Note: the PDK is modified. The flow below ran on ASAP7 with modified .lib files, in which the cells' delays, pin capacitances and power were randomly rescaled. The results are therefore not those of the original ASAP7. The other PDK files (.lef, .gds, wire RC) are unchanged.

### src/rtl/udar_ctrl_mc.sv
// udar_ctrl_mc -- multi-channel UDAR host-protocol controller.
//
// Parses a byte-framed command stream from the serial rx engine. It writes
// NUM_SERVO servo position registers under an XOR checksum and starts the
// ultrasonic ranging unit. Every reply goes back through the serial tx engine.
//
// Ports:
//   clk, rst_i          system clock, asynchronous active-high reset
//   rx_data/rx_valid    received byte + one-cycle strobe
//   tx_data/tx_send     byte to transmit + one-cycle request (registered)
//   tx_busy             transmitter busy, rises <= 1 cycle after tx_send
//   pos                 channel k at [k*POS_LEN +: POS_LEN]
//   meas_en             one-cycle ranging start pulse
//   meas_done/meas_len  ranging result valid + value
//   frame_err           one-cycle pulse on every NACK
//
// Frames (host -> controller):
//   00                     re-init all channels, reply AA
//   03 ch val.. sum        servo write, sum = XOR of all preceding bytes, reply AB
//   0C                     ranging, reply AE len.. xor  (or EF on timeout)
//   anything bad           reply EE + frame_err

// One servo position register. init has priority over a channel write.
module udar_ctrl_mc_ch #(
  parameter int POS_LEN   = 8,
  parameter int POS_RESET = 150
) (
  input  logic               clk,
  input  logic               rst_i,
  input  logic               init,
  input  logic               wr_en,
  input  logic [POS_LEN-1:0] wr_val,
  output logic [POS_LEN-1:0] pos
);
  always_ff @(posedge clk or posedge rst_i) begin
    if (rst_i)      pos <= POS_LEN'(POS_RESET);
    else if (init)  pos <= POS_LEN'(POS_RESET);
    else if (wr_en) pos <= wr_val;
  end
endmodule

module udar_ctrl_mc #(
  parameter int NUM_SERVO = 4,
  parameter int POS_LEN   = 8,
  parameter int POS_RESET = 150,
  parameter int CAP_LEN   = 16,
  parameter int FRAME_TO  = 50000,
  parameter int MEAS_TO   = 2000000,
  parameter int TO_LEN    = 22
) (
  input  logic                         clk,
  input  logic                         rst_i,
  input  logic [7:0]                   rx_data,
  input  logic                         rx_valid,
  output logic [7:0]                   tx_data,
  output logic                         tx_send,
  input  logic                         tx_busy,
  output logic [NUM_SERVO*POS_LEN-1:0] pos,
  output logic                         meas_en,
  input  logic                         meas_done,
  input  logic [CAP_LEN-1:0]           meas_len,
  output logic                         frame_err
);
  localparam int POS_BYTES = (POS_LEN + 7) / 8;
  localparam int VAL_W     = POS_BYTES * 8;
  localparam int CAP_BYTES = CAP_LEN / 8;
  localparam int REPLY_N   = CAP_BYTES + 2;        // longest reply (ranging)
  localparam int IW        = $clog2(REPLY_N);
  localparam int RW        = $clog2(REPLY_N + 1);
  localparam int VW        = (POS_BYTES > 1) ? $clog2(POS_BYTES + 1) : 1;

  localparam logic [TO_LEN-1:0] FRAME_TO_C = TO_LEN'(FRAME_TO);
  localparam logic [TO_LEN-1:0] MEAS_TO_C  = TO_LEN'(MEAS_TO);
  localparam logic [7:0]        NS8        = 8'(NUM_SERVO);
  localparam logic [VW-1:0]     VLAST      = VW'(POS_BYTES - 1);

  typedef enum logic [3:0] {
    BOOT, IDLE, SRV_CH, SRV_VAL, SRV_SUM,
    MEAS_TRIG, MEAS_WAIT, NACK, TX_LOAD, TX_WAIT
  } state_t;

  state_t                       state, state_nxt;
  logic [TO_LEN-1:0]            cnt, cnt_nxt;
  logic [7:0]                   csum, csum_nxt;
  logic [7:0]                   ch, ch_nxt;
  logic [VAL_W-1:0]             val, val_nxt;
  logic [VW-1:0]                vcnt, vcnt_nxt;
  logic [REPLY_N-1:0][7:0]      rbuf, rbuf_nxt, mbuf;
  logic [IW-1:0]                idx, idx_nxt;
  logic [RW-1:0]                rem, rem_nxt;
  logic                         skip, skip_nxt;
  logic [7:0]                   tx_data_nxt;
  logic                         tx_send_nxt, meas_en_nxt, frame_err_nxt;
  logic                         init_all, wr_srv;
  logic                         reply_one;
  logic [7:0]                   reply_byte;
  logic                         frame_to;
  logic [7:0]                   mx;
  logic [NUM_SERVO-1:0][POS_LEN-1:0] pos_ch;

  assign pos = pos_ch;

  // Ranging reply image: AE, meas_len MSB-first, XOR of everything before.
  always_comb begin
    mbuf    = '0;
    mbuf[0] = 8'hAE;
    mx      = 8'hAE;
    for (int i = 0; i < CAP_BYTES; i++) begin
      mbuf[i+1] = meas_len[CAP_LEN-1-8*i -: 8];
      mx        = mx ^ meas_len[CAP_LEN-1-8*i -: 8];
    end
    mbuf[REPLY_N-1] = mx;
  end

  // Inter-byte timeout. It outranks a byte arriving in the same cycle.
  assign frame_to = (cnt == FRAME_TO_C);

  always_comb begin
    state_nxt     = state;
    cnt_nxt       = cnt;
    csum_nxt      = csum;
    ch_nxt        = ch;
    val_nxt       = val;
    vcnt_nxt      = vcnt;
    rbuf_nxt      = rbuf;
    idx_nxt       = idx;
    rem_nxt       = rem;
    skip_nxt      = skip;
    tx_data_nxt   = tx_data;
    tx_send_nxt   = 1'b0;
    meas_en_nxt   = 1'b0;
    frame_err_nxt = 1'b0;
    init_all      = 1'b0;
    wr_srv        = 1'b0;
    reply_one     = 1'b0;
    reply_byte    = 8'h00;

    case (state)
      BOOT: begin
        reply_one  = 1'b1;
        reply_byte = 8'hAA;
        state_nxt  = TX_LOAD;
      end
      IDLE: if (rx_valid) begin
        cnt_nxt = '0;
        case (rx_data)
          8'h00: begin
            init_all   = 1'b1;
            reply_one  = 1'b1;
            reply_byte = 8'hAA;
            state_nxt  = TX_LOAD;
          end
          8'h03: begin
            csum_nxt  = 8'h03;
            state_nxt = SRV_CH;
          end
          8'h0C:   state_nxt = MEAS_TRIG;
          default: state_nxt = NACK;
        endcase
      end
      SRV_CH: begin
        if (frame_to) state_nxt = NACK;
        else if (rx_valid) begin
          ch_nxt    = rx_data;
          csum_nxt  = csum ^ rx_data;
          cnt_nxt   = '0;
          vcnt_nxt  = '0;
          state_nxt = SRV_VAL;
        end else cnt_nxt = cnt + TO_LEN'(1);
      end
      SRV_VAL: begin
        if (frame_to) state_nxt = NACK;
        else if (rx_valid) begin
          val_nxt  = VAL_W'({val, rx_data});
          csum_nxt = csum ^ rx_data;
          cnt_nxt  = '0;
          if (vcnt == VLAST) state_nxt = SRV_SUM;
          else               vcnt_nxt  = vcnt + VW'(1);
        end else cnt_nxt = cnt + TO_LEN'(1);
      end
      SRV_SUM: begin
        if (frame_to) state_nxt = NACK;
        else if (rx_valid) begin
          cnt_nxt = '0;
          if (rx_data == csum && ch < NS8) begin
            wr_srv     = 1'b1;
            reply_one  = 1'b1;
            reply_byte = 8'hAB;
            state_nxt  = TX_LOAD;
          end else state_nxt = NACK;
        end else cnt_nxt = cnt + TO_LEN'(1);
      end
      MEAS_TRIG: begin
        meas_en_nxt = 1'b1;
        cnt_nxt     = '0;
        state_nxt   = MEAS_WAIT;
      end
      MEAS_WAIT: begin
        if (meas_done) begin
          rbuf_nxt  = mbuf;
          idx_nxt   = '0;
          rem_nxt   = RW'(REPLY_N);
          state_nxt = TX_LOAD;
        end else if (cnt == MEAS_TO_C) begin
          // Ranging timeout is a normal outcome, not a protocol error.
          reply_one  = 1'b1;
          reply_byte = 8'hEF;
          state_nxt  = TX_LOAD;
        end else cnt_nxt = cnt + TO_LEN'(1);
      end
      NACK: begin
        frame_err_nxt = 1'b1;
        reply_one     = 1'b1;
        reply_byte    = 8'hEE;
        state_nxt     = TX_LOAD;
      end
      TX_LOAD: if (!tx_busy) begin
        tx_data_nxt = rbuf[idx];
        tx_send_nxt = 1'b1;
        skip_nxt    = 1'b1;
        state_nxt   = TX_WAIT;
      end
      TX_WAIT: begin
        // The first cycle is skipped because tx_busy may lag tx_send by one cycle.
        if (skip) skip_nxt = 1'b0;
        else if (!tx_busy) begin
          if (rem == RW'(1)) state_nxt = IDLE;
          else begin
            rem_nxt   = rem - RW'(1);
            idx_nxt   = idx + IW'(1);
            state_nxt = TX_LOAD;
          end
        end
      end
      default: state_nxt = IDLE;
    endcase

    if (reply_one) begin
      rbuf_nxt[0] = reply_byte;
      idx_nxt     = '0;
      rem_nxt     = RW'(1);
    end
  end

  always_ff @(posedge clk or posedge rst_i) begin
    if (rst_i) begin
      state     <= BOOT;
      cnt       <= '0;
      csum      <= '0;
      ch        <= '0;
      val       <= '0;
      vcnt      <= '0;
      rbuf      <= '0;
      idx       <= '0;
      rem       <= '0;
      skip      <= 1'b0;
      tx_data   <= '0;
      tx_send   <= 1'b0;
      meas_en   <= 1'b0;
      frame_err <= 1'b0;
    end else begin
      state     <= state_nxt;
      cnt       <= cnt_nxt;
      csum      <= csum_nxt;
      ch        <= ch_nxt;
      val       <= val_nxt;
      vcnt      <= vcnt_nxt;
      rbuf      <= rbuf_nxt;
      idx       <= idx_nxt;
      rem       <= rem_nxt;
      skip      <= skip_nxt;
      tx_data   <= tx_data_nxt;
      tx_send   <= tx_send_nxt;
      meas_en   <= meas_en_nxt;
      frame_err <= frame_err_nxt;
    end
  end

  for (genvar k = 0; k < NUM_SERVO; k++) begin : g_ch
    udar_ctrl_mc_ch #(
      .POS_LEN   (POS_LEN),
      .POS_RESET (POS_RESET)
    ) u_ch (
      .clk    (clk),
      .rst_i  (rst_i),
      .init   (init_all),
      .wr_en  (wr_srv && (ch == 8'(k))),
      .wr_val (val[POS_LEN-1:0]),
      .pos    (pos_ch[k])
    );
  end
endmodule

### config.mk
export PLATFORM = asap7
export DESIGN_NAME = udar_ctrl_mc
export DESIGN_NICKNAME = d
export VERILOG_FILES = /design/src/rtl/udar_ctrl_mc.sv
export SDC_FILE = /design/constraint.sdc
export NUM_CORES = 1
export LEC_CHECK = 0
export ABC_CLOCK_PERIOD_IN_PS = 1000
export BUFFER_PORTS_ARGS = -buffer_cell BUFx2_ASAP7_75t_R
export CORE_UTILIZATION = 35
export CORNER = WC
export CTS_CLUSTER_DIAMETER = 30
export DETAILED_ROUTE_END_ITERATION = 7
export GPL_TIMING_DRIVEN = 0
export PLACE_DENSITY = 0.57
export SLEW_MARGIN = 0
export SYNTH_ARGS = -nofsm -noshare
export SYNTH_HDL_FRONTEND = slang
export SYNTH_SLANG_ARGS = --single-unit
export WC_NLDM_LIB_FILES = /design/modified/asap7sc7p5t_AO_RVT_SS_nldm_211120.lib /design/modified/asap7sc7p5t_INVBUF_RVT_SS_nldm_220122.lib /design/modified/asap7sc7p5t_OA_RVT_SS_nldm_211120.lib /design/modified/asap7sc7p5t_SIMPLE_RVT_SS_nldm_211120.lib /design/modified/asap7sc7p5t_SEQ_RVT_SS_nldm_220123.lib
### constraint.sdc
# times in ps, capacitances in fF
create_clock -name clk -period 1000 [get_ports clk]
set_input_delay 50 -clock clk [delete_from_list [all_inputs] [get_ports clk]]
set_output_delay 50 -clock clk [all_outputs]
set_load 5 [all_outputs]
### asap7_excerpts/config.mk
# Some lines of asap7/config.mk
# A value set with ?= is a default, which the design's own settings replace.
export DONT_USE_CELLS          = *x1p*_ASAP7* *xp*_ASAP7*
export DONT_USE_CELLS          += SDF* ICG*
export PLACE_DENSITY ?= 0.60
export MIN_ROUTING_LAYER       ?= M2
export MIN_CLK_ROUTING_LAYER   ?= M4
export MAX_ROUTING_LAYER       ?= M7
### asap7_excerpts/tech.lef
# Some lines of asap7/lef/asap7_tech_1x_201209.lef
LAYER M1
  TYPE ROUTING ;
  DIRECTION VERTICAL ;
  PITCH 0.036 ;
  WIDTH 0.018 ;
END M1
LAYER M2
  TYPE ROUTING ;
  DIRECTION HORIZONTAL ;
  WIDTH 0.018 ;
  PITCH 0.045 0.036 ;
END M2
LAYER M3
  TYPE ROUTING ;
  DIRECTION VERTICAL ;
  PITCH 0.036 ;
  WIDTH 0.018 ;
END M3
LAYER M4
  TYPE ROUTING ;
  DIRECTION HORIZONTAL ;
  PITCH 0.048 ;
  WIDTH 0.024 ;
END M4
LAYER M5
  TYPE ROUTING ;
  DIRECTION VERTICAL ;
  PITCH 0.048 ;
  WIDTH 0.024 ;
END M5
LAYER M6
  TYPE ROUTING ;
  DIRECTION HORIZONTAL ;
  PITCH 0.064 ;
  WIDTH 0.032 ;
END M6
LAYER M7
  TYPE ROUTING ;
  DIRECTION VERTICAL ;
  PITCH 0.064 ;
  WIDTH 0.032 ;
  TYPE ROUTING ;
  DIRECTION VERTICAL ;
END M7
# Some lines of asap7/lef/asap7sc7p5t_28_R_1x_220121a.lef
SITE asap7sc7p5t
  CLASS CORE ;
  SIZE 0.054 BY 0.270 ;
END asap7sc7p5t
### asap7_excerpts/setRC.tcl
# Some lines of asap7/setRC.tcl
# Resistance in kohm and capacitance in fF, per um of wire. Final timing uses extracted values instead.
set_layer_rc -layer M2 -resistance 4.62311E-02 -capacitance 1.84542E-01
set_layer_rc -layer M3 -resistance 3.63251E-02 -capacitance 1.53955E-01
set_layer_rc -layer M4 -resistance 2.03083E-02 -capacitance 1.89434E-01
set_layer_rc -layer M5 -resistance 1.93005E-02 -capacitance 1.71593E-01
set_layer_rc -layer M6 -resistance 1.18619E-02 -capacitance 1.76146E-01
set_layer_rc -layer M7 -resistance 1.25311E-02 -capacitance 1.47030E-01
set_wire_rc -signal -resistance 3.23151E-02 -capacitance 1.73323E-01
set_wire_rc -clock -resistance 5.13971E-02 -capacitance 1.44549E-01
### asap7_excerpts/modified/cells.lib
/* modified .lib (not the original values) */
/* Excerpt of the modified library that the flow read. Cells: for some kinds of gate, the type with
   the most total area after synthesis of run 1. Some cells of the worst setup path after layout of
   run 1 are included. Some of that path's arcs have their delay table, with only the index points
   near the path's slews and loads. Where several tables fit an arc's edges, the slowest sets its
   delay; tables that set no delay on this path are left out. Further tables are examples, with
   their first few index points only. All files have the units and conditions of the first. Other
   cells, attributes and tables are omitted. */
/* /design/modified/asap7sc7p5t_AO_RVT_SS_nldm_211120.lib (modified) */
library (asap7sc7p5t_AO_RVT_SS_nldm_211120) {
  delay_model : table_lookup;
  capacitive_load_unit (1,ff);
  leakage_power_unit : "1pW";
  time_unit : "1ps";
  voltage_unit : "1V";
  nom_voltage : 0.63;
  lu_table_template (delay_template_7x7_x1) {
    variable_1 : input_net_transition;
    variable_2 : total_output_net_capacitance;
  }
  cell (AO21x1_ASAP7_75t_R) {
    area : 0.08748;
    leakage_power () {
      value : 2457.18;
    }
    pin (Y) {
      direction : output;
      function : "(A1 * A2) + (B)";
      max_capacitance : 46.08;
      timing () {
        related_pin : "B";
        timing_sense : positive_unate;
        timing_type : combinational;
        when : "(!A1 * A2)";
        cell_rise (delay_template_7x7_x1) {
          index_1 ("20, 40, 80");
          index_2 ("0.72, 1.44, 2.88");
          values ( \
            "30.2544, 36.2114, 47.6608", \
            "37.1189, 43.1606, 54.623", \
            "46.7267, 52.854, 64.3715" \
          );
        }
      }
    }
    pin (A1) {
      direction : input;
      capacitance : 0.540231;
      rise_capacitance : 0.540231;
      fall_capacitance : 0.532413;
    }
    pin (A2) {
      direction : input;
      capacitance : 0.554665;
      rise_capacitance : 0.554415;
      fall_capacitance : 0.554665;
    }
    pin (B) {
      direction : input;
      capacitance : 0.555598;
      rise_capacitance : 0.551608;
      fall_capacitance : 0.555598;
    }
  }
}
/* /design/modified/asap7sc7p5t_INVBUF_RVT_SS_nldm_220122.lib (modified) */
library (asap7sc7p5t_INVBUF_RVT_SS_nldm_211120) {
  lu_table_template (delay_template_7x7_x1) {
    variable_1 : input_net_transition;
    variable_2 : total_output_net_capacitance;
  }
  cell (BUFx2_ASAP7_75t_R) {
    area : 0.0729;
    leakage_power () {
      value : 1942.48;
    }
    pin (Y) {
      direction : output;
      function : "A";
      max_capacitance : 92.16;
    }
    pin (A) {
      direction : input;
      capacitance : 0.34442;
      rise_capacitance : 0.34442;
      fall_capacitance : 0.344335;
    }
  }
  cell (BUFx3_ASAP7_75t_R) {
    area : 0.08748;
    pin (Y) {
      direction : output;
      function : "A";
      max_capacitance : 92.16;
      timing () {
        related_pin : "A";
        timing_sense : positive_unate;
        timing_type : combinational;
        cell_rise (delay_template_7x7_x1) {
          index_1 ("5, 10, 20");
          index_2 ("1.44, 2.88");
          values ( \
            "33.9313, 39.8581", \
            "36.7141, 42.6156", \
            "42.6147, 48.477" \
          );
        }
      }
    }
    pin (A) {
      direction : input;
      capacitance : 0.399641;
      rise_capacitance : 0.399606;
      fall_capacitance : 0.399641;
    }
  }
  cell (INVx1_ASAP7_75t_R) {
    area : 0.04374;
    leakage_power () {
      value : 678.872;
    }
    pin (Y) {
      direction : output;
      function : "!A";
      max_capacitance : 46.08;
      timing () {
        related_pin : "A";
        timing_sense : negative_unate;
        timing_type : combinational;
        cell_rise (delay_template_7x7_x1) {
          index_1 ("5, 10");
          index_2 ("0.72, 1.44, 2.88");
          values ( \
            "10.8303, 15.9394, 26.0278", \
            "12.759, 17.9034, 28.0033" \
          );
        }
      }
    }
    pin (A) {
      direction : input;
      capacitance : 0.532465;
      rise_capacitance : 0.532465;
      fall_capacitance : 0.531863;
    }
  }
}
/* /design/modified/asap7sc7p5t_OA_RVT_SS_nldm_211120.lib (modified) */
library (asap7sc7p5t_OA_RVT_SS_nldm_211120) {
  lu_table_template (delay_template_7x7_x1) {
    variable_1 : input_net_transition;
    variable_2 : total_output_net_capacitance;
  }
  power_lut_template (power_template_7x7_x1) {
    variable_1 : input_transition_time;
    variable_2 : total_output_net_capacitance;
  }
  cell (OA21x2_ASAP7_75t_R) {
    area : 0.10206;
    leakage_power () {
      value : 3194.47;
    }
    pin (Y) {
      direction : output;
      function : "(A1 * B) + (A2 * B)";
      max_capacitance : 92.16;
      timing () {
        related_pin : "A2";
        timing_sense : positive_unate;
        timing_type : combinational;
        cell_rise (delay_template_7x7_x1) {
          index_1 ("5, 10, 20, 40");
          index_2 ("1.44, 2.88, 5.76");
          values ( \
            "35.2059, 42.0774, 54.1023", \
            "37.054, 43.9617, 56.0064", \
            "40.965, 47.8025, 59.825", \
            "48.4857, 55.2937, 67.2775" \
          );
        }
      }
      internal_power () {
        related_pin : "B";
        when : "(!A1 * A2)";
        rise_power (power_template_7x7_x1) {
          index_1 ("5, 10");
          index_2 ("1.44, 2.88, 5.76");
          values ( \
            "0.105994, 0.11065, 0.114988", \
            "0.104511, 0.109003, 0.113416" \
          );
        }
      }
    }
    pin (A1) {
      direction : input;
      capacitance : 0.369364;
      rise_capacitance : 0.365998;
      fall_capacitance : 0.369364;
    }
    pin (A2) {
      direction : input;
      capacitance : 0.390905;
      rise_capacitance : 0.390905;
      fall_capacitance : 0.390344;
    }
    pin (B) {
      direction : input;
      capacitance : 0.382758;
      rise_capacitance : 0.382758;
      fall_capacitance : 0.378394;
    }
  }
}
/* /design/modified/asap7sc7p5t_SIMPLE_RVT_SS_nldm_211120.lib (modified) */
library (asap7sc7p5t_SIMPLE_RVT_SS_nldm_211120) {
  lu_table_template (delay_template_7x7_x1) {
    variable_1 : input_net_transition;
    variable_2 : total_output_net_capacitance;
  }
  power_lut_template (power_template_7x7_x1) {
    variable_1 : input_transition_time;
    variable_2 : total_output_net_capacitance;
  }
  cell (AND4x1_ASAP7_75t_R) {
    area : 0.10206;
    leakage_power () {
      value : 1715.42;
    }
    pin (Y) {
      direction : output;
      function : "(A * B * C * D)";
      max_capacitance : 46.08;
    }
    pin (A) {
      direction : input;
      capacitance : 0.470102;
      rise_capacitance : 0.469543;
      fall_capacitance : 0.470102;
    }
    pin (B) {
      direction : input;
      capacitance : 0.4343;
      rise_capacitance : 0.4343;
      fall_capacitance : 0.426812;
    }
    pin (C) {
      direction : input;
      capacitance : 0.431213;
      rise_capacitance : 0.431213;
      fall_capacitance : 0.422423;
    }
    pin (D) {
      direction : input;
      capacitance : 0.447509;
      rise_capacitance : 0.447509;
      fall_capacitance : 0.437582;
    }
  }
  cell (AND5x2_ASAP7_75t_R) {
    area : 0.2916;
    pin (Y) {
      direction : output;
      function : "(A * B * C * D * E)";
      max_capacitance : 368.64;
      timing () {
        related_pin : "C";
        timing_sense : positive_unate;
        timing_type : combinational;
        cell_rise (delay_template_7x7_x1) {
          index_1 ("40, 80, 160, 320");
          index_2 ("5.76, 11.52");
          values ( \
            "147.861, 186.505", \
            "162.066, 200.853", \
            "183.335, 223.012", \
            "212.527, 253.069" \
          );
        }
      }
    }
    pin (A) {
      direction : input;
      capacitance : 0.791192;
      rise_capacitance : 0.788995;
      fall_capacitance : 0.791192;
    }
    pin (B) {
      direction : input;
      capacitance : 0.752338;
      rise_capacitance : 0.752338;
      fall_capacitance : 0.726093;
    }
    pin (C) {
      direction : input;
      capacitance : 0.775468;
      rise_capacitance : 0.775468;
      fall_capacitance : 0.748683;
    }
    pin (D) {
      direction : input;
      capacitance : 0.749687;
      rise_capacitance : 0.749687;
      fall_capacitance : 0.716686;
    }
    pin (E) {
      direction : input;
      capacitance : 0.73786;
      rise_capacitance : 0.73786;
      fall_capacitance : 0.705666;
    }
  }
  cell (NAND2x1_ASAP7_75t_R) {
    area : 0.08748;
    leakage_power () {
      value : 1540.05;
    }
    pin (Y) {
      direction : output;
      function : "(!A) + (!B)";
      max_capacitance : 46.08;
      timing () {
        related_pin : "A";
        timing_sense : negative_unate;
        timing_type : combinational;
        cell_rise (delay_template_7x7_x1) {
          index_1 ("5, 10");
          index_2 ("0.72, 1.44, 2.88");
          values ( \
            "16.9077, 22.269, 32.7655", \
            "18.7649, 24.1722, 34.7123" \
          );
        }
      }
      internal_power () {
        related_pin : "B";
        rise_power (power_template_7x7_x1) {
          index_1 ("5, 10, 20");
          index_2 ("0.72, 1.44");
          values ( \
            "0.0959971, 0.0989997", \
            "0.0920545, 0.0958142", \
            "0.0889929, 0.091021" \
          );
        }
      }
    }
    pin (A) {
      direction : input;
      capacitance : 0.665927;
      rise_capacitance : 0.665927;
      fall_capacitance : 0.642542;
    }
    pin (B) {
      direction : input;
      capacitance : 0.6656;
      rise_capacitance : 0.665533;
      fall_capacitance : 0.6656;
    }
  }
  cell (NOR2x1_ASAP7_75t_R) {
    area : 0.08748;
    leakage_power () {
      value : 1447.21;
    }
    pin (Y) {
      direction : output;
      function : "(!A * !B)";
      max_capacitance : 46.08;
      timing () {
        related_pin : "A";
        timing_sense : negative_unate;
        timing_type : combinational;
        cell_rise (delay_template_7x7_x1) {
          index_1 ("5, 10");
          index_2 ("0.72, 1.44, 2.88");
          values ( \
            "16.4547, 21.9419, 32.7963", \
            "18.3806, 23.9085, 34.8075" \
          );
        }
      }
    }
    pin (A) {
      direction : input;
      capacitance : 0.817978;
      rise_capacitance : 0.79439;
      fall_capacitance : 0.817978;
    }
    pin (B) {
      direction : input;
      capacitance : 0.831419;
      rise_capacitance : 0.831419;
      fall_capacitance : 0.82992;
    }
  }
  cell (OR3x1_ASAP7_75t_R) {
    area : 0.08748;
    leakage_power () {
      value : 1562.26;
    }
    pin (Y) {
      direction : output;
      function : "(A) + (B) + (C)";
      max_capacitance : 46.08;
      timing () {
        related_pin : "B";
        timing_sense : positive_unate;
        timing_type : combinational;
        cell_rise (delay_template_7x7_x1) {
          index_1 ("40, 80");
          index_2 ("5.76, 11.52");
          values ( \
            "99.3121, 156.486", \
            "111.834, 169.097" \
          );
        }
      }
    }
    pin (A) {
      direction : input;
      capacitance : 0.499753;
      rise_capacitance : 0.499753;
      fall_capacitance : 0.499079;
    }
    pin (B) {
      direction : input;
      capacitance : 0.464922;
      rise_capacitance : 0.458921;
      fall_capacitance : 0.464922;
    }
    pin (C) {
      direction : input;
      capacitance : 0.465396;
      rise_capacitance : 0.457266;
      fall_capacitance : 0.465396;
    }
  }
  cell (TIEHIx1_ASAP7_75t_R) {
    area : 0.04374;
    leakage_power () {
      value : 1.32037;
    }
    pin (H) {
      direction : output;
      function : "1";
    }
  }
  cell (XNOR2x2_ASAP7_75t_R) {
    area : 0.16038;
    leakage_power () {
      value : 3312.76;
    }
    pin (Y) {
      direction : output;
      function : "(A * B) + (!A * !B)";
      max_capacitance : 92.16;
      timing () {
        related_pin : "A";
        timing_sense : positive_unate;
        timing_type : combinational;
        when : "B";
        cell_rise (delay_template_7x7_x1) {
          index_1 ("5, 10");
          index_2 ("1.44, 2.88, 5.76");
          values ( \
            "37.7043, 44.6626, 56.6854", \
            "39.2691, 46.2299, 58.2538" \
          );
        }
      }
    }
    pin (A) {
      direction : input;
      capacitance : 0.893169;
      rise_capacitance : 0.892363;
      fall_capacitance : 0.893169;
    }
    pin (B) {
      direction : input;
      capacitance : 0.850203;
      rise_capacitance : 0.850203;
      fall_capacitance : 0.765912;
    }
  }
}
/* /design/modified/asap7sc7p5t_SEQ_RVT_SS_nldm_220123.lib (modified) */
library (asap7sc7p5t_SEQ_RVT_SS_nldm_220123) {
  lu_table_template (delay_template_7x7) {
    variable_1 : input_net_transition;
    variable_2 : total_output_net_capacitance;
  }
  power_lut_template (passive_power_template_7x1) {
    variable_1 : input_transition_time;
  }
  cell (DFFASRHQNx1_ASAP7_75t_R) {
    area : 0.37908;
    leakage_power () {
      value : 4324.74;
    }
    pin (QN) {
      direction : output;
      function : "IQN";
      max_capacitance : 46.08;
      timing () {
        related_pin : "CLK";
        timing_sense : non_unate;
        timing_type : rising_edge;
        cell_rise (delay_template_7x7) {
          index_1 ("20, 40");
          index_2 ("0.72, 1.44");
          values ( \
            "94.7365, 104.276", \
            "102.859, 112.375" \
          );
        }
      }
    }
    pin (CLK) {
      direction : input;
      capacitance : 0.438322;
      rise_capacitance : 0.438322;
      fall_capacitance : 0.43773;
      internal_power () {
        when : "(!D * !RESETN * !SETN * !QN)";
        rise_power (passive_power_template_7x1) {
          index_1 ("5, 10, 20");
          values ( \
            "0.120993, 0.120097, 0.118677" \
          );
        }
      }
    }
    pin (D) {
      direction : input;
      capacitance : 0.533089;
      rise_capacitance : 0.533089;
      fall_capacitance : 0.52691;
    }
    pin (RESETN) {
      direction : input;
      capacitance : 0.711065;
      rise_capacitance : 0.711065;
      fall_capacitance : 0.708077;
    }
    pin (SETN) {
      direction : input;
      capacitance : 1.03667;
      rise_capacitance : 1.03667;
      fall_capacitance : 1.03616;
    }
    ff (IQN,IQNN) {
      clear : "!SETN";
      clocked_on : "CLK";
      next_state : "!D";
      preset : "!RESETN";
    }
  }
}
(results with the modified .lib)
; After elaboration in Yosys (flattened, before gate mapping)
; Index checks and enable logic that the tools add are counted.
[op_classes]
addsub = 4
n_lt_le_gt_ge = 2
n_eq_ne = 41
mux = 83
bitwise = 5
reduce_logical = 33
[op_table]
columns = operator, n
row1 = $mux 8, 23
row2 = $mux 22, 5
row3 = $pmux 22 s4, 1
row4 = $mux 4, 15
row5 = $pmux 8 s5, 1
row6 = $pmux 4 s9, 1
row7 = $ne 3x3->1 const B, 9
row8 = $ne 2x2->1 const B, 13
row9 = $eq 8x2->1 const B, 3
row10 = $add 22x1->22 const B, 1
row11 = $eq 22x16->1 const B, 1
row12 = $eq 22x21->1 const B, 1
row13 = $reduce_and 5->1, 4
row14 = $mux 1, 19
row15 = $reduce_bool 2->1, 9
row16 = $bmux 8 s2, 1
row17 = $eq 4x3->1 const B, 4
row18 = $logic_not 8->1, 2
row19 = $pmux 8 s2, 1
row20 = $xor 8x8->8, 2
row21 = $mux 3, 5
row22 = $pmux 4 s3, 1
row23 = $mux 2, 5
row24 = $reduce_and 9->1, 1
row25 = other kinds (27), 40
[word_totals]
regBits = 132
inputBits = 29
output_inout_bits = 43
wordCells = 189

; Depth between registers and ports, before layout
; Gate-level depths: netlist of run 1.
[depth]
word_depth = 9
ltp_mapped = 11
ltp_nobuf = 6

; Modules after synthesis
; A second synthesis of run 1 with hierarchy kept.
[hier_totals]
hier_cells = 804
area_unflattened_um2 = 108.621
[modules_own_cells]
columns = module, instances, cells_each, area_per_inst_um2, seq_area_each_um2
row1 = udar_ctrl_mc, 1, 620, 83.660, 36.013
row2 = udar_ctrl_mc_ch, 4, 46, 6.240, 3.033

; Worst setup path after synthesis of run 1
; OpenSTA, ideal clock, no wires.
[synth_path]
kind = register to register
start = reg cnt[0]
end = reg cnt[20]
setup_ps = 48.6
arrival_time_ps = 771.5
required_ps = 951.4
slack_ps = 179.9
stages_incl_launch_ff = 8
path_buffers = 1
period_less_slack_ps = 820.1
path_cell_list = DFFASRHQNx1 > BUFx6f > OR4x1 > OR5x1 > OR5x1 > OR4x1 > OR3x1 > OAI21x1
[synth_via]
elab_chain_len = 4
elab_cells_between_ends = 11
cone_classes = add/sub (1) / eq/ne (4) / mux (5) / reduce/logical (1)
[synth_rtl]
columns = item, line_no
row1 = "start, declared", 83  ; logic [TO_LEN-1:0] cnt, cnt_nxt;
row2 = "start signal, assigned", 263  ; cnt <= cnt_nxt;
row3 = $add 22x1->22, --
row4 = $mux 22 (on tied branches), --
row5 = $mux 22 (on tied branches), "162, 199"
row6 = $pmux 22 s4, 138  ; case (state)
; Parallel ways exist; a longest one is shown, timed or not. The select of a mux whose other input is x is not followed.
; A chain may end at the register's enable or synchronous reset.

; Worst setup path in the final report of run 1
[layout_path]
start = reg cnt[0]
end = reg cnt[8]
; Same word-level chain as after synthesis.

; The excerpt's cells in the synthesized netlist of run 1
[synth_cells_by_type]
columns = cell, n, area_um2
row1 = DFFASRHQNx1, 127, 48.143
row2 = NAND2x1, 99, 8.661
row3 = OA21x2, 73, 7.450
row4 = BUFx2, 93, 6.780
row5 = INVx1, 101, 4.418
row6 = AO21x1, 49, 4.287
row7 = OR3x1, 40, 3.499
row8 = BUFx3, 23, 2.012
row9 = AND4x1, 19, 1.939
row10 = XNOR2x2, 9, 1.443
row11 = NOR2x1, 13, 1.137
row12 = AND5x2, 1, 0.292
row13 = TIEHIx1, 1, 0.044
row14 = other types (23), 194, 22.920
row15 = total, 842, 113.024

; Worst setup path after layout of run 1, arc by arc
; Loads are pin plus wire capacitance. Wire resistance can move a delay away from a plain table lookup.
[layout_path_start]
kind = register to register
launch_clk_at_ps = 183.8
[layout_arcs]
columns = cell, pins, edges, input_wire_delay_ps, input_transition_ps, load_cap_fF, arc_delay_ps
row1 = DFFASRHQNx1, CLK->QN, rise->rise, 0.0, 34.9, 0.81, 102.0
row2 = BUFx6f, A->Y, rise->rise, 0.1, 36.1, 5.33, 54.0
row3 = AND4x1, C->Y, rise->rise, 0.8, 30.8, 2.31, 114.3
row4 = AND5x2, C->Y, rise->rise, 0.3, 87.2, 5.67, 162.7
row5 = AND3x1, B->Y, rise->rise, 1.0, 105.7, 1.58, 113.2
row6 = OR3x1, B->Y, rise->rise, 0.1, 64.7, 6.24, 111.0
row7 = BUFx4f, A->Y, rise->rise, 1.4, 151.1, 9.21, 106.9
row8 = AO21x1, B->Y, rise->rise, 2.4, 68.0, 0.47, 41.8
row9 = OA21x2, A2->Y, rise->rise, 0.0, 19.6, 0.46, 36.2
row10 = BUFx3, A->Y, rise->rise, 0.0, 17.0, 0.56, 37.3
[layout_capture]
arrival_time_ps = 1069.3
required_ps = 1145.3
slack_ps = 76.0

(results with the modified .lib)
==> results.ini, run 1 <==
[grt]
overflow = 0
grt_max_degree = 35
grtUsagem3_pct = 14.37
grt_pass1_wl_um = 3766
track_usage_pct = 7.294
first_global_vias = 7469
grt_use_m2_pct = 17.47
use_m4_pct = 1.448
busiest_layer = M2

[cells_and_area]
antenna_cells = 0
drive_gt1_share_pct = 39.57
fin_nets = 1143
fill_cells = 1737
seqCellArea_um2 = 48.14
fin_cells = 1259
layout_common_cells = 216 x BUFx2, 127 x DFFASRHQNx1, 127 x TIEHIx1, 100 x INVx1, 99 x NAND2x1
area_growth_pct = 22.27
fin_util_pct = 43.25
multi_input_area_um2 = 48.97
final_common_cell = BUFx2

[pwr]
peakVddDrop_mv = 1.008
p_per_area_nw_per_um2 = 3262
power.leakage_nw = 1757

[worst_setup_path]
worstReg2RegEnd = cnt[8]$_DFFE_PP0P_
worst-path-stages = 9
setup.worst_path.class = flip-flop to flip-flop
crit_family = simple AND/OR/NAND/NOR gates
startpoint = cnt[0]$_DFFE_PP0P_
crit_path_end_kind = flip-flop
path_buf_inv = 3
crit_chain = BUFx6f -> AND4x1 -> AND5x2 -> AND3x1 -> OR3x1 -> BUFx4f -> AO21x1 -> OA21x2 -> BUFx3
cpPeakStageDelay_ps = 163
critical_path.endpoint = cnt[8]$_DFFE_PP0P_
r2r_start = cnt[0]$_DFFE_PP0P_
ff2ff_path_depth = 9
required_ps = 1145
r2r_slack_ps = 76
crit_path_max_fanout = 10
cp-start-kind = flip-flop
slowest_stage = AND5x2
cp_data_arrival_time_ps = 1069

[place]
pre_cts_ws_ps = 96.03
io_buffers = 61
gp_congestion = 0.5625
place_inst = 1165
dp_hpwl_um = 1660

[clocking]
cts_root_buf = BUFx4
cts_tree = done
clkLatencyLatePin_ps = 185
cts_buffers = 17
cts_htree_levels = 4
clkSinkCount = 127
clock_path_buffers = 2
path_clk_slew_ps = 35
post_cts_resized = 0

[floorplan]
die_height_um = 19.97
num_rows = 66
coreArea_um2 = 319.5
initial_core_util_pct = 35.38
die_area_um2 = 398.8
die_x_um = 19.97
io_pins = 72

[route]
drt_iter0_markers = 198
drc_errors = 0
routedWlPerCell_um = 1.865
avgViaCountPerCell = 6.481
postRouteAntennaNets = 0
drt_wl_total_um = 2348
drt_first_pass_iters = 4
vias = 8160

[sta]
period_share_pct = 92.40
relSlewSlack_pct = 28.25
fin_crit_ps = 924.0
worstMarginPinSlew_ps = 229.6
setup_slack_ps = 76.02
fin_skew_ps = 12.48
hold_viol = 0
setup_tns_ps = 0
slew_violations = 0
fmax_mhz = 1082
finalSetupViolations = 0
rsz0062_at_grt = false

[outcome]
status = finished, final reports clean

[synth]
yosysWarnings = 1
syn_inst = 842
synth-seq-cells = 127
synth-seq-area-share_pct = 42.60
syn_area_per_cell_um2 = 0.1342
netlist_area_um2 = 113.0
ys_types = 36

[hold_path]
worstHoldPathType = input pin to flip-flop
worstHoldPathCells = 4

[run]
maxCapViolations = 0

-- worst min-delay path: cells and delay by family --
| kind | cells | cell delay [ps] |
|---|---|---|
| buffers and inverters | 3 | 133 |
| AO/OA/AOI/OAI | 1 | 48 |
-- flip-flops by register name, summed over array words and instances, names as in the netlist --
signal	cells
g_ch.u_ch.pos	32
frame_err	1
csum	8
idx	2
rem	3
rbuf	28
tx_data	8
meas_en	1
tx_send	1
val	8
ch	8
skip	1
state	4
cnt	22
-- kinds of logic after synthesis --
family / count (synthesis) / synth area share, %
XOR/XNOR: 19 / 2.748
buffers and inverters: 234 / 14.04
other: 1 / 0.03870
flip-flops: 127 / 42.60
AO/OA/AOI/OAI: 209 / 19.69
AND/OR/NAND/NOR: 252 / 20.90
-- power by group --
| part | internal, mW | leakage (nW) | switching, mW |
|---|---|---|---|
| Combinational | 0.107 | 1290 | 0.115 |
| Sequential | 0.0915 | 353 | 0.0238 |
| Clock | 0.0650 | 114 | 0.0460 |
| Total | 0.264 | 1760 | 0.185 |
-- how the worst min path moves through the flow --
stage,endpoint,slack [ps],from
final,val[2]$_DFFE_PP0P_,18,rx_data[2]
after global routing,val[2]$_DFFE_PP0P_,4,rx_data[2]
after CTS,rbuf[16]$_DFFE_PP0P_,0.2,meas_len[0]
after detailed placement,g_ch[1].u_ch.pos[5]$_DFFE_PP0P_,90,rst_i
after global placement,tx_data[4]$_DFFE_PP0P_,105,tx_data[4]$_DFFE_PP0P_
after floorplan,skip$_DFFE_PP0P_,88,tx_busy
-- cells in the mapped netlist, drive strengths merged --
library cell	count	share of area (%)
XNOR2	13	1.9
AOI21	7	0.72
OR4	18	1.6
NOR2	13	1.0
AO21	53	4.2
OR5	6	0.62
NOR3	5	0.71
BUF	133	10
AOI211	1	0.15
OR3	40	3.1
NAND3	2	0.28
OA21	73	6.6
AND4	19	1.7
AO22	1	0.12
DFFASRHQN	127	43
NAND2	99	7.7
OAI22	7	0.90
OR2	17	1.3
AOI22	4	0.52
INV	101	3.9
AND5	6	0.77
TIEHI	1	0.039
OAI21	25	2.6
XOR2	6	0.85
AND2	8	0.62
AO221	1	0.13
AND3	19	1.5
AO32	2	0.21
OA211	35	3.6
-- final cells by class --
cell class              count  share of cell area [%]
plain buffers             133                   8.282
clock buffers              26                   3.598
clock inverters             6                  0.3904
inverters                 101                   3.229
multi-input cells         480                   35.44
flip-flops and latches    127                   34.84
well taps                 132                   2.785
tie cells                 127                   4.020
repair buffers            127                   7.417
-- per-layer routing --
metal	wire, um	part of all wire [%]	up-vias
M2	983	42	4558
M6	0	0	0
M7	0	0	-
M3	1143	49	382
M1	-	-	3154
M4	149	6.3	66
M5	72	3.1	0
-- repair_timing --
action,CTS,global route
hold endpoints to repair,105,12
endpoints found under the setup margin,0,0
hold buffers,56,6
setup buffers,0,0
-- metrics by stage --
| step | total power [mW] | hold slack [ps] | cell area (um2) |
|---|---|---|---|
| 2_1_floorplan | 0.3017 | 88.03 | 118.5 |
| 3_3_place_gp | 0.3334 | 105.2 | 126.8 |
| 3_5_place_dp | 0.3352 | 89.59 | 128.2 |
| 4_1_cts | 0.4536 | 0.2419 | 137.8 |
| 5_1_grt | 0.4739 | 3.920 | 138.2 |
| 6_report | 0.4507 | 17.56 | 138.2 |
Note: power is estimated with default switching activity, not from simulation.
==> run 2, diff against run 1 <==
Settings changed: RECOVER_POWER set to 25.
(results with the modified .lib)
==> results.ini, run 2 (synthesis results as in run 1) <==
[worst_setup_path]
worstReg2RegEnd = cnt[8]$_DFFE_PP0P_
ff2ff_path_depth = 9  ; unchanged
r2r_slack_ps = 79  ; +3 ps
r2r_start = cnt[0]$_DFFE_PP0P_
crit_path_end_kind = flip-flop
cp_data_arrival_time_ps = 1065  ; -4 ps
required_ps = 1145  ; about the same
crit_path_max_fanout = 10  ; unchanged
cp-start-kind = flip-flop
setup.worst_path.class = flip-flop to flip-flop

[cells_and_area]
largest_reg_flops = 32  ; unchanged
drive_gt1_share_pct = 39.49  ; -0.089 points
fin_nets = 1143  ; unchanged
fin_cells = 1259  ; unchanged
seqCellArea_um2 = 48.14  ; unchanged
reg.largest.list = g_ch.u_ch.pos: 32 flops, rbuf: 28 flops, cnt: 22 flops
layout_common_cells = 219 x BUFx2, 127 x DFFASRHQNx1, 127 x TIEHIx1, 101 x INVx1, 99 x NAND2x1
fin_area_um2 = 137.4  ; -0.57%
area_growth_pct = 21.57
antenna_cells = 0  ; unchanged
multi_input_area_um2 = 48.97  ; unchanged
fill_cells = 1742  ; +0.29%
final_common_cell = BUFx2
top_register = g_ch.u_ch.pos

[sta]
period_share_pct = 92.05  ; -0.35 points
slew_violations = 63  ; +63
relSlewSlack_pct = -15.52  ; -44 points
fmax_mhz = 1086  ; +0.38%
hold_viol = 0  ; unchanged
fin_crit_ps = 920.5  ; -3.453 ps
fin_skew_ps = 12.49  ; +0.005300 ps
worstMarginPinSlew_ps = 369.7  ; +140.0 ps
rsz0062_at_grt = false
finalSetupViolations = 0  ; unchanged

[clocking]
clkSinkCount = 127  ; unchanged
cts_root_buf = BUFx4
cts_htree_levels = 4  ; unchanged
post_cts_resized = 0  ; unchanged
cts_buffers = 17  ; unchanged
cts_setup_buffers = 0  ; unchanged
path_clk_slew_ps = 35  ; about the same
cts_tree = done
clkLatencyLatePin_ps = 185  ; about the same
clock_path_buffers = 2  ; unchanged

[grt]
track_usage_pct = 7.294  ; unchanged
overflow = 0  ; unchanged
first_global_vias = 7469  ; unchanged
grt_pass1_wl_um = 3766  ; unchanged
grt_max_degree = 35  ; unchanged

[hold_path]
min_from = rx_data[2]
worstHoldPathCells = 4  ; unchanged
worstHoldPathType = input pin to flip-flop
hold_end = val[2]$_DFFE_PP0P_

[place]
gp_congestion = 0.5625  ; unchanged
dp_hpwl_um = 1660  ; unchanged
io_buffers = 61  ; unchanged
place_area_um2 = 128.2  ; unchanged
place_inst = 1165  ; unchanged

[pwr]
p_total_mw = 0.4500  ; -0.15%
peakVddDrop_mv = 1.005  ; -0.28%
p_per_area_nw_per_um2 = 3275  ; +0.42%
power.leakage_nw = 1737  ; -1.1%

[route]
drt_first_pass_iters = 4  ; unchanged
drt_iter0_markers = 205  ; +3.5%
vias = 8162  ; +0.025%
avgViaCountPerCell = 6.483  ; about the same
postRouteAntennaNets = 0  ; unchanged
routedWlPerCell_um = 1.866  ; about the same
drt_wl_total_um = 2349  ; about the same
drc_errors = 0  ; unchanged

[floorplan]
num_rows = 66  ; unchanged
die_x_um = 19.97  ; unchanged
die_height_um = 19.97  ; unchanged
coreArea_um2 = 319.5  ; unchanged
io_pins = 72  ; unchanged
initial_core_util_pct = 35.38  ; unchanged
die_area_um2 = 398.8  ; unchanged

[outcome]
violations = slew limit
status = complete, but fails checks

[run]
maxCapViolations = 0  ; unchanged

[run 2: changes by cell type in the layout (fill, tap and decap cells not counted)]
| cell | change |
|---|---|
| BUFx2 | +3 |
| INVx1 | +1 |
| INVx4 | -1 |
| BUFx16f | -3 |
[run 2: layer usage]
layer / routed length, um / part of all wire, % / track usage [%]
M7: 0 / 0 / 0
M6: 0 / 0 / 0
M5: 71 / 3.0 / 2.356
M4: 152 / 6.5 / 1.448
M3: 1141 / 49 / 14.37
M2: 984 / 42 / 17.47
[run 2: layout make-up]
cell class / instances / area share, %
timing repair buffer: 127 / 6.919
sequential: 127 / 35.04
tie: 127 / 4.043
clock buffer: 26 / 3.618
tap: 132 / 2.801
buffer: 133 / 8.330
clock inverter: 6 / 0.3926
multi-input combinational: 480 / 35.64
inverter: 101 / 3.215
[run 2: power breakdown]
part	internal (mW)	switching (mW)	total, mW	leakage, nW
Clock	0.0650	0.0460	0.111	114
Sequential	0.0916	0.0238	0.116	353
Combinational	0.107	0.115	0.223	1270
Total	0.263	0.185	0.450	1740
[run 2: repair_timing]
| action | in CTS | in global routing |
|---|---|---|
| hold endpoints to repair | 105 | 12 |
| hold buffers | 56 | 6 |
| endpoints found under the setup margin | 0 | 0 |
[run 2: worst max path at each step]
| stage | endpoint | slack [ps] | start | depth (start not counted) |
|---|---|---|---|---|
| global route | cnt[9]$_DFFE_PP0P_ | 51 | cnt[0]$_DFFE_PP0P_ | 9 |
| CTS | cnt[8]$_DFFE_PP0P_ | 83 | cnt[0]$_DFFE_PP0P_ | 9 |
| floorplan | g_ch[0].u_ch.pos[1]$_DFFE_PP1P_ | 15 | rst_i | 1 |
| global placement | g_ch[3].u_ch.pos[4]$_DFFE_PP1P_ | -321 | rst_i | 2 |
| detailed placement | cnt[4]$_DFFE_PP0P_ | 96 | cnt[0]$_DFFE_PP0P_ | 9 |
| finish | cnt[8]$_DFFE_PP0P_ | 79 | cnt[0]$_DFFE_PP0P_ | 9 |
[run 2: metrics by stage]
stage	TNS (ps)	utilization (%)	hold WS [ps]	worst slack, ps
3_5_place_dp	0	40.12	89.59	96.03
3_3_place_gp	-8599	39.70	105.2	-321.3
6_report	0	43.01	18.00	79.47
2_1_floorplan	0	-	88.03	15.28
4_1_cts	0	43.12	0.2419	82.82
5_1_grt	0	43.01	3.920	51.39
[run 2: critical path, cell delays in order, from the launching register on]
cell         delay [ps]
DFFASRHQNx1         102
BUFx6f               54
AND4x1              114
AND5x2              162
AND3x1              112
OR3x1               110
BUFx4f              106
AO21x1               42
OA21x2               36
BUFx3                37
==> run 3, diff against run 2 <==
Settings changed: ABC_CLOCK_PERIOD_IN_PS 1000 to not set, CELL_PAD_IN_SITES_DETAIL_PLACEMENT set to 2, CELL_PAD_IN_SITES_GLOBAL_PLACEMENT set to 2, PLACE_DENSITY 0.57 to 0.77, SYNTH_HIERARCHICAL set to 1, SYNTH_MINIMUM_KEEP_SIZE set to 0.
(results with the modified .lib)
==> results.ini, run 3 <==
[place]
place_inst = 1124  ; -3.5%
gp_congestion = 0.5397  ; -4.1%
pre_cts_ws_ps = 7.446  ; -88.59 ps
place_area_um2 = 123.3  ; -3.8%
dp_hpwl_um = 1770  ; +6.6%
io_buffers = 68  ; +11%

[sta]
rsz0062_at_grt = false
fin_skew_ps = 12.14  ; -0.3483 ps
finalSetupViolations = 0  ; unchanged
hold_slack_ps = 8.890  ; -9.112 ps
setup_tns_ps = 0  ; unchanged
setup_slack_ps = 27.14  ; -52.33 ps
period_share_pct = 97.29  ; +5.2 points
hold_viol = 0  ; unchanged
worstMarginPinSlew_ps = 459.8  ; +90.09 ps
slew_violations = 64  ; +1.6%
relSlewSlack_pct = -43.67  ; -28 points
fmax_mhz = 1028  ; -5.4%
fin_crit_ps = 972.9  ; +52.33 ps

[worst_setup_path]
cp-start-kind = flip-flop
crit_chain = BUFx6f -> OR4x2 -> OR5x2 -> OR5x2 -> OR3x2 -> BUFx6f -> OR2x2 -> AO21x1 -> OA21x2 -> BUFx2
r2r_slack_ps = 27  ; -52 ps
crit_family = simple AND/OR/NAND/NOR gates
slowest_stage = OR5x2
path_buf_inv = 3  ; unchanged
r2r_start = cnt[0]$_DFFE_PP0P_
cpPeakStageDelay_ps = 154  ; -8 ps
required_ps = 1169  ; +25 ps
crit_path_max_fanout = 7  ; -3
startpoint = cnt[0]$_DFFE_PP0P_
crit_path_end_kind = flip-flop
setup.worst_path.class = flip-flop to flip-flop
cp_data_arrival_time_ps = 1142  ; +77 ps

[route]
drt_wl_total_um = 2494  ; +6.2%
drt_first_pass_iters = 4  ; unchanged
postRouteAntennaNets = 0  ; unchanged
avgViaCountPerCell = 6.367  ; -1.8%
drt_iter0_markers = 158  ; -23%
routedWlPerCell_um = 2.066  ; +11%
vias = 7685  ; -5.8%
drc_errors = 0  ; unchanged

[synth]
synth-seq-cells = 127  ; unchanged
synth-seq-area-share_pct = 44.32  ; +1.7 points
syn_area_per_cell_um2 = 0.1351  ; +0.65%
netlist_area_um2 = 108.6  ; -3.9%
async_reset_ff_share_pct = 100.0  ; unchanged
syn_inst = 804  ; -4.5%
yosysTopAreaCellShare_pct = 44.32  ; +1.7 points
yosysWarnings = 36  ; +35
synth-main-ff-cell = DFFASRHQNx1
ys_types = 38  ; +5.6%
synth_top_area_cell = DFFASRHQNx1
yosysMostFrequentCell = DFFASRHQNx1
yosys-top-cells-count = 127 x DFFASRHQNx1, 107 x INVx1, 89 x BUFx2, 80 x OA21x2, 76 x NAND2x1
synthTopCellsByArea = DFFASRHQNx1 44%, OA21x2 7.5%, NAND2x1 6.1%, BUFx2 6.0%, INVx1 4.3%

[grt]
grt_max_degree = 36  ; +2.9%
overflow = 0  ; unchanged
grt_pass1_wl_um = 3933  ; +4.4%
first_global_vias = 7514  ; +0.60%
track_usage_pct = 8.053  ; +0.76 points

[clocking]
post_cts_resized = 0  ; unchanged
cts_htree_levels = 4  ; unchanged
cts_buffers = 17  ; unchanged
path_clk_slew_ps = 37  ; +2 ps
cts_tree = done
clkLatencyLatePin_ps = 182  ; -3 ps
clock_path_buffers = 2  ; unchanged
cts_root_buf = BUFx4
clkSinkCount = 127  ; unchanged

[outcome]
status = complete, but fails checks
violations = slew limit

[pwr]
p_total_mw = 0.4436  ; -1.4%
peakVddDrop_mv = 1.080  ; +7.5%
power.leakage_nw = 1698  ; -2.3%
p_per_area_nw_per_um2 = 3351  ; +2.3%

[hold_path]
worstHoldPathType = input pin to async pin

[floorplan]
io_pins = 72  ; unchanged
coreArea_um2 = 303.3  ; -5.1%
initial_core_util_pct = 35.82  ; +0.44 points
die_x_um = 19.62  ; -1.8%
die_height_um = 19.62  ; -1.8%
num_rows = 64  ; -3.0%
die_area_um2 = 384.8  ; -3.5%

[cells_and_area]
largest_reg_flops = 32  ; unchanged
fin_nets = 1096  ; -4.1%
layout_common_cells = 207 x BUFx2, 127 x DFFASRHQNx1, 127 x TIEHIx1, 107 x INVx1, 80 x OA21x2
fin_cells = 1207  ; -4.1%
antenna_cells = 0  ; unchanged
final_common_cell = BUFx2
fin_util_pct = 43.65  ; +0.65 points
seqCellArea_um2 = 48.14  ; unchanged
multi_input_area_um2 = 47.22  ; -3.6%
top_register = g_ch.u_ch/pos
reg.largest.list = g_ch.u_ch/pos: 32 flops, rbuf: 28 flops, cnt: 22 flops
area_growth_pct = 21.88
drive_gt1_share_pct = 38.37  ; -1.1 points
fin_area_um2 = 132.4  ; -3.7%
fill_cells = 1914  ; +9.9%

[run]
maxCapViolations = 0  ; unchanged

-- run 3: report_power, final --
group | total [mW] | internal (mW) | switching [mW]
clock network | 0.110 | 0.0627 | 0.0470
registers | 0.114 | 0.0923 | 0.0218
logic | 0.219 | 0.0998 | 0.118
-- run 3: final timing paths --
kind / end / cells after the start
max in group asynchronous: csum[4]$_DFFE_PP0P_ / 5
setup reg to reg: cnt[17]$_DFFE_PP0P_ / 10
min in group clk: rbuf[19]$_DFFE_PP0P_ / 4
setup / recovery: cnt[17]$_DFFE_PP0P_ / 10
hold / removal: g_ch[0].u_ch/pos[3]$_DFFE_PP0P_ / 4
hold reg to reg: cnt[20]$_DFFE_PP0P_ / 1
-- run 3: per-layer routing --
| layer | global-route usage [%] | wire [um] | vias up |
|---|---|---|---|
| M1 | - | - | 2991 |
| M2 | 18.34 | 1034 | 4408 |
| M3 | 17.22 | 1276 | 236 |
| M4 | 1.684 | 130 | 50 |
| M5 | 1.747 | 53 | 0 |
| M6 | 0 | 0 | 0 |
| M7 | 0 | 0 | - |
-- run 3: logic make-up (layout without fill, tap and decap cells) --
kind of cell / Yosys count / count (layout) / share of synthesized area, %
buffers and inverters: 206 / 359 / 12.00
and+or+nand+nor: 263 / 263 / 22.56
other: 5 / 127 / 0.2013
AOI/OAI and AO/OA: 190 / 190 / 18.99
DFF: 127 / 127 / 44.32
xor gates and xnor gates: 13 / 13 / 1.919
-- run 3: what timing repair did --
| item | CTS | global route |
|---|---|---|
| hold endpoints to repair | 96 | 9 |
| hold buffers | 40 | 9 |
| setup buffers | 0 | 3 |
| setup endpoints to repair | 0 | 1 |
-- run 3: worst register-to-register path, stage by stage, from the launching register on --
cell	delay [ps]
DFFASRHQNx1	109
BUFx6f	59
OR4x2	120
OR5x2	151
OR5x2	154
OR3x2	118
BUFx6f	61
OR2x2	61
AO21x1	47
OA21x2	35
BUFx2	45
-- run 3: area by class of cell --
cell class              instances  share of cell area [%]
plain buffers                  99                   6.311
tie cells                     127                   4.196
flip-flops and latches        127                   36.37
inverters                     107                   3.535
multi-input cells             466                   35.67
clock buffers                  24                   3.579
clock inverters                 7                  0.4515
repair buffers                122                   7.071
well taps                     128                   2.819
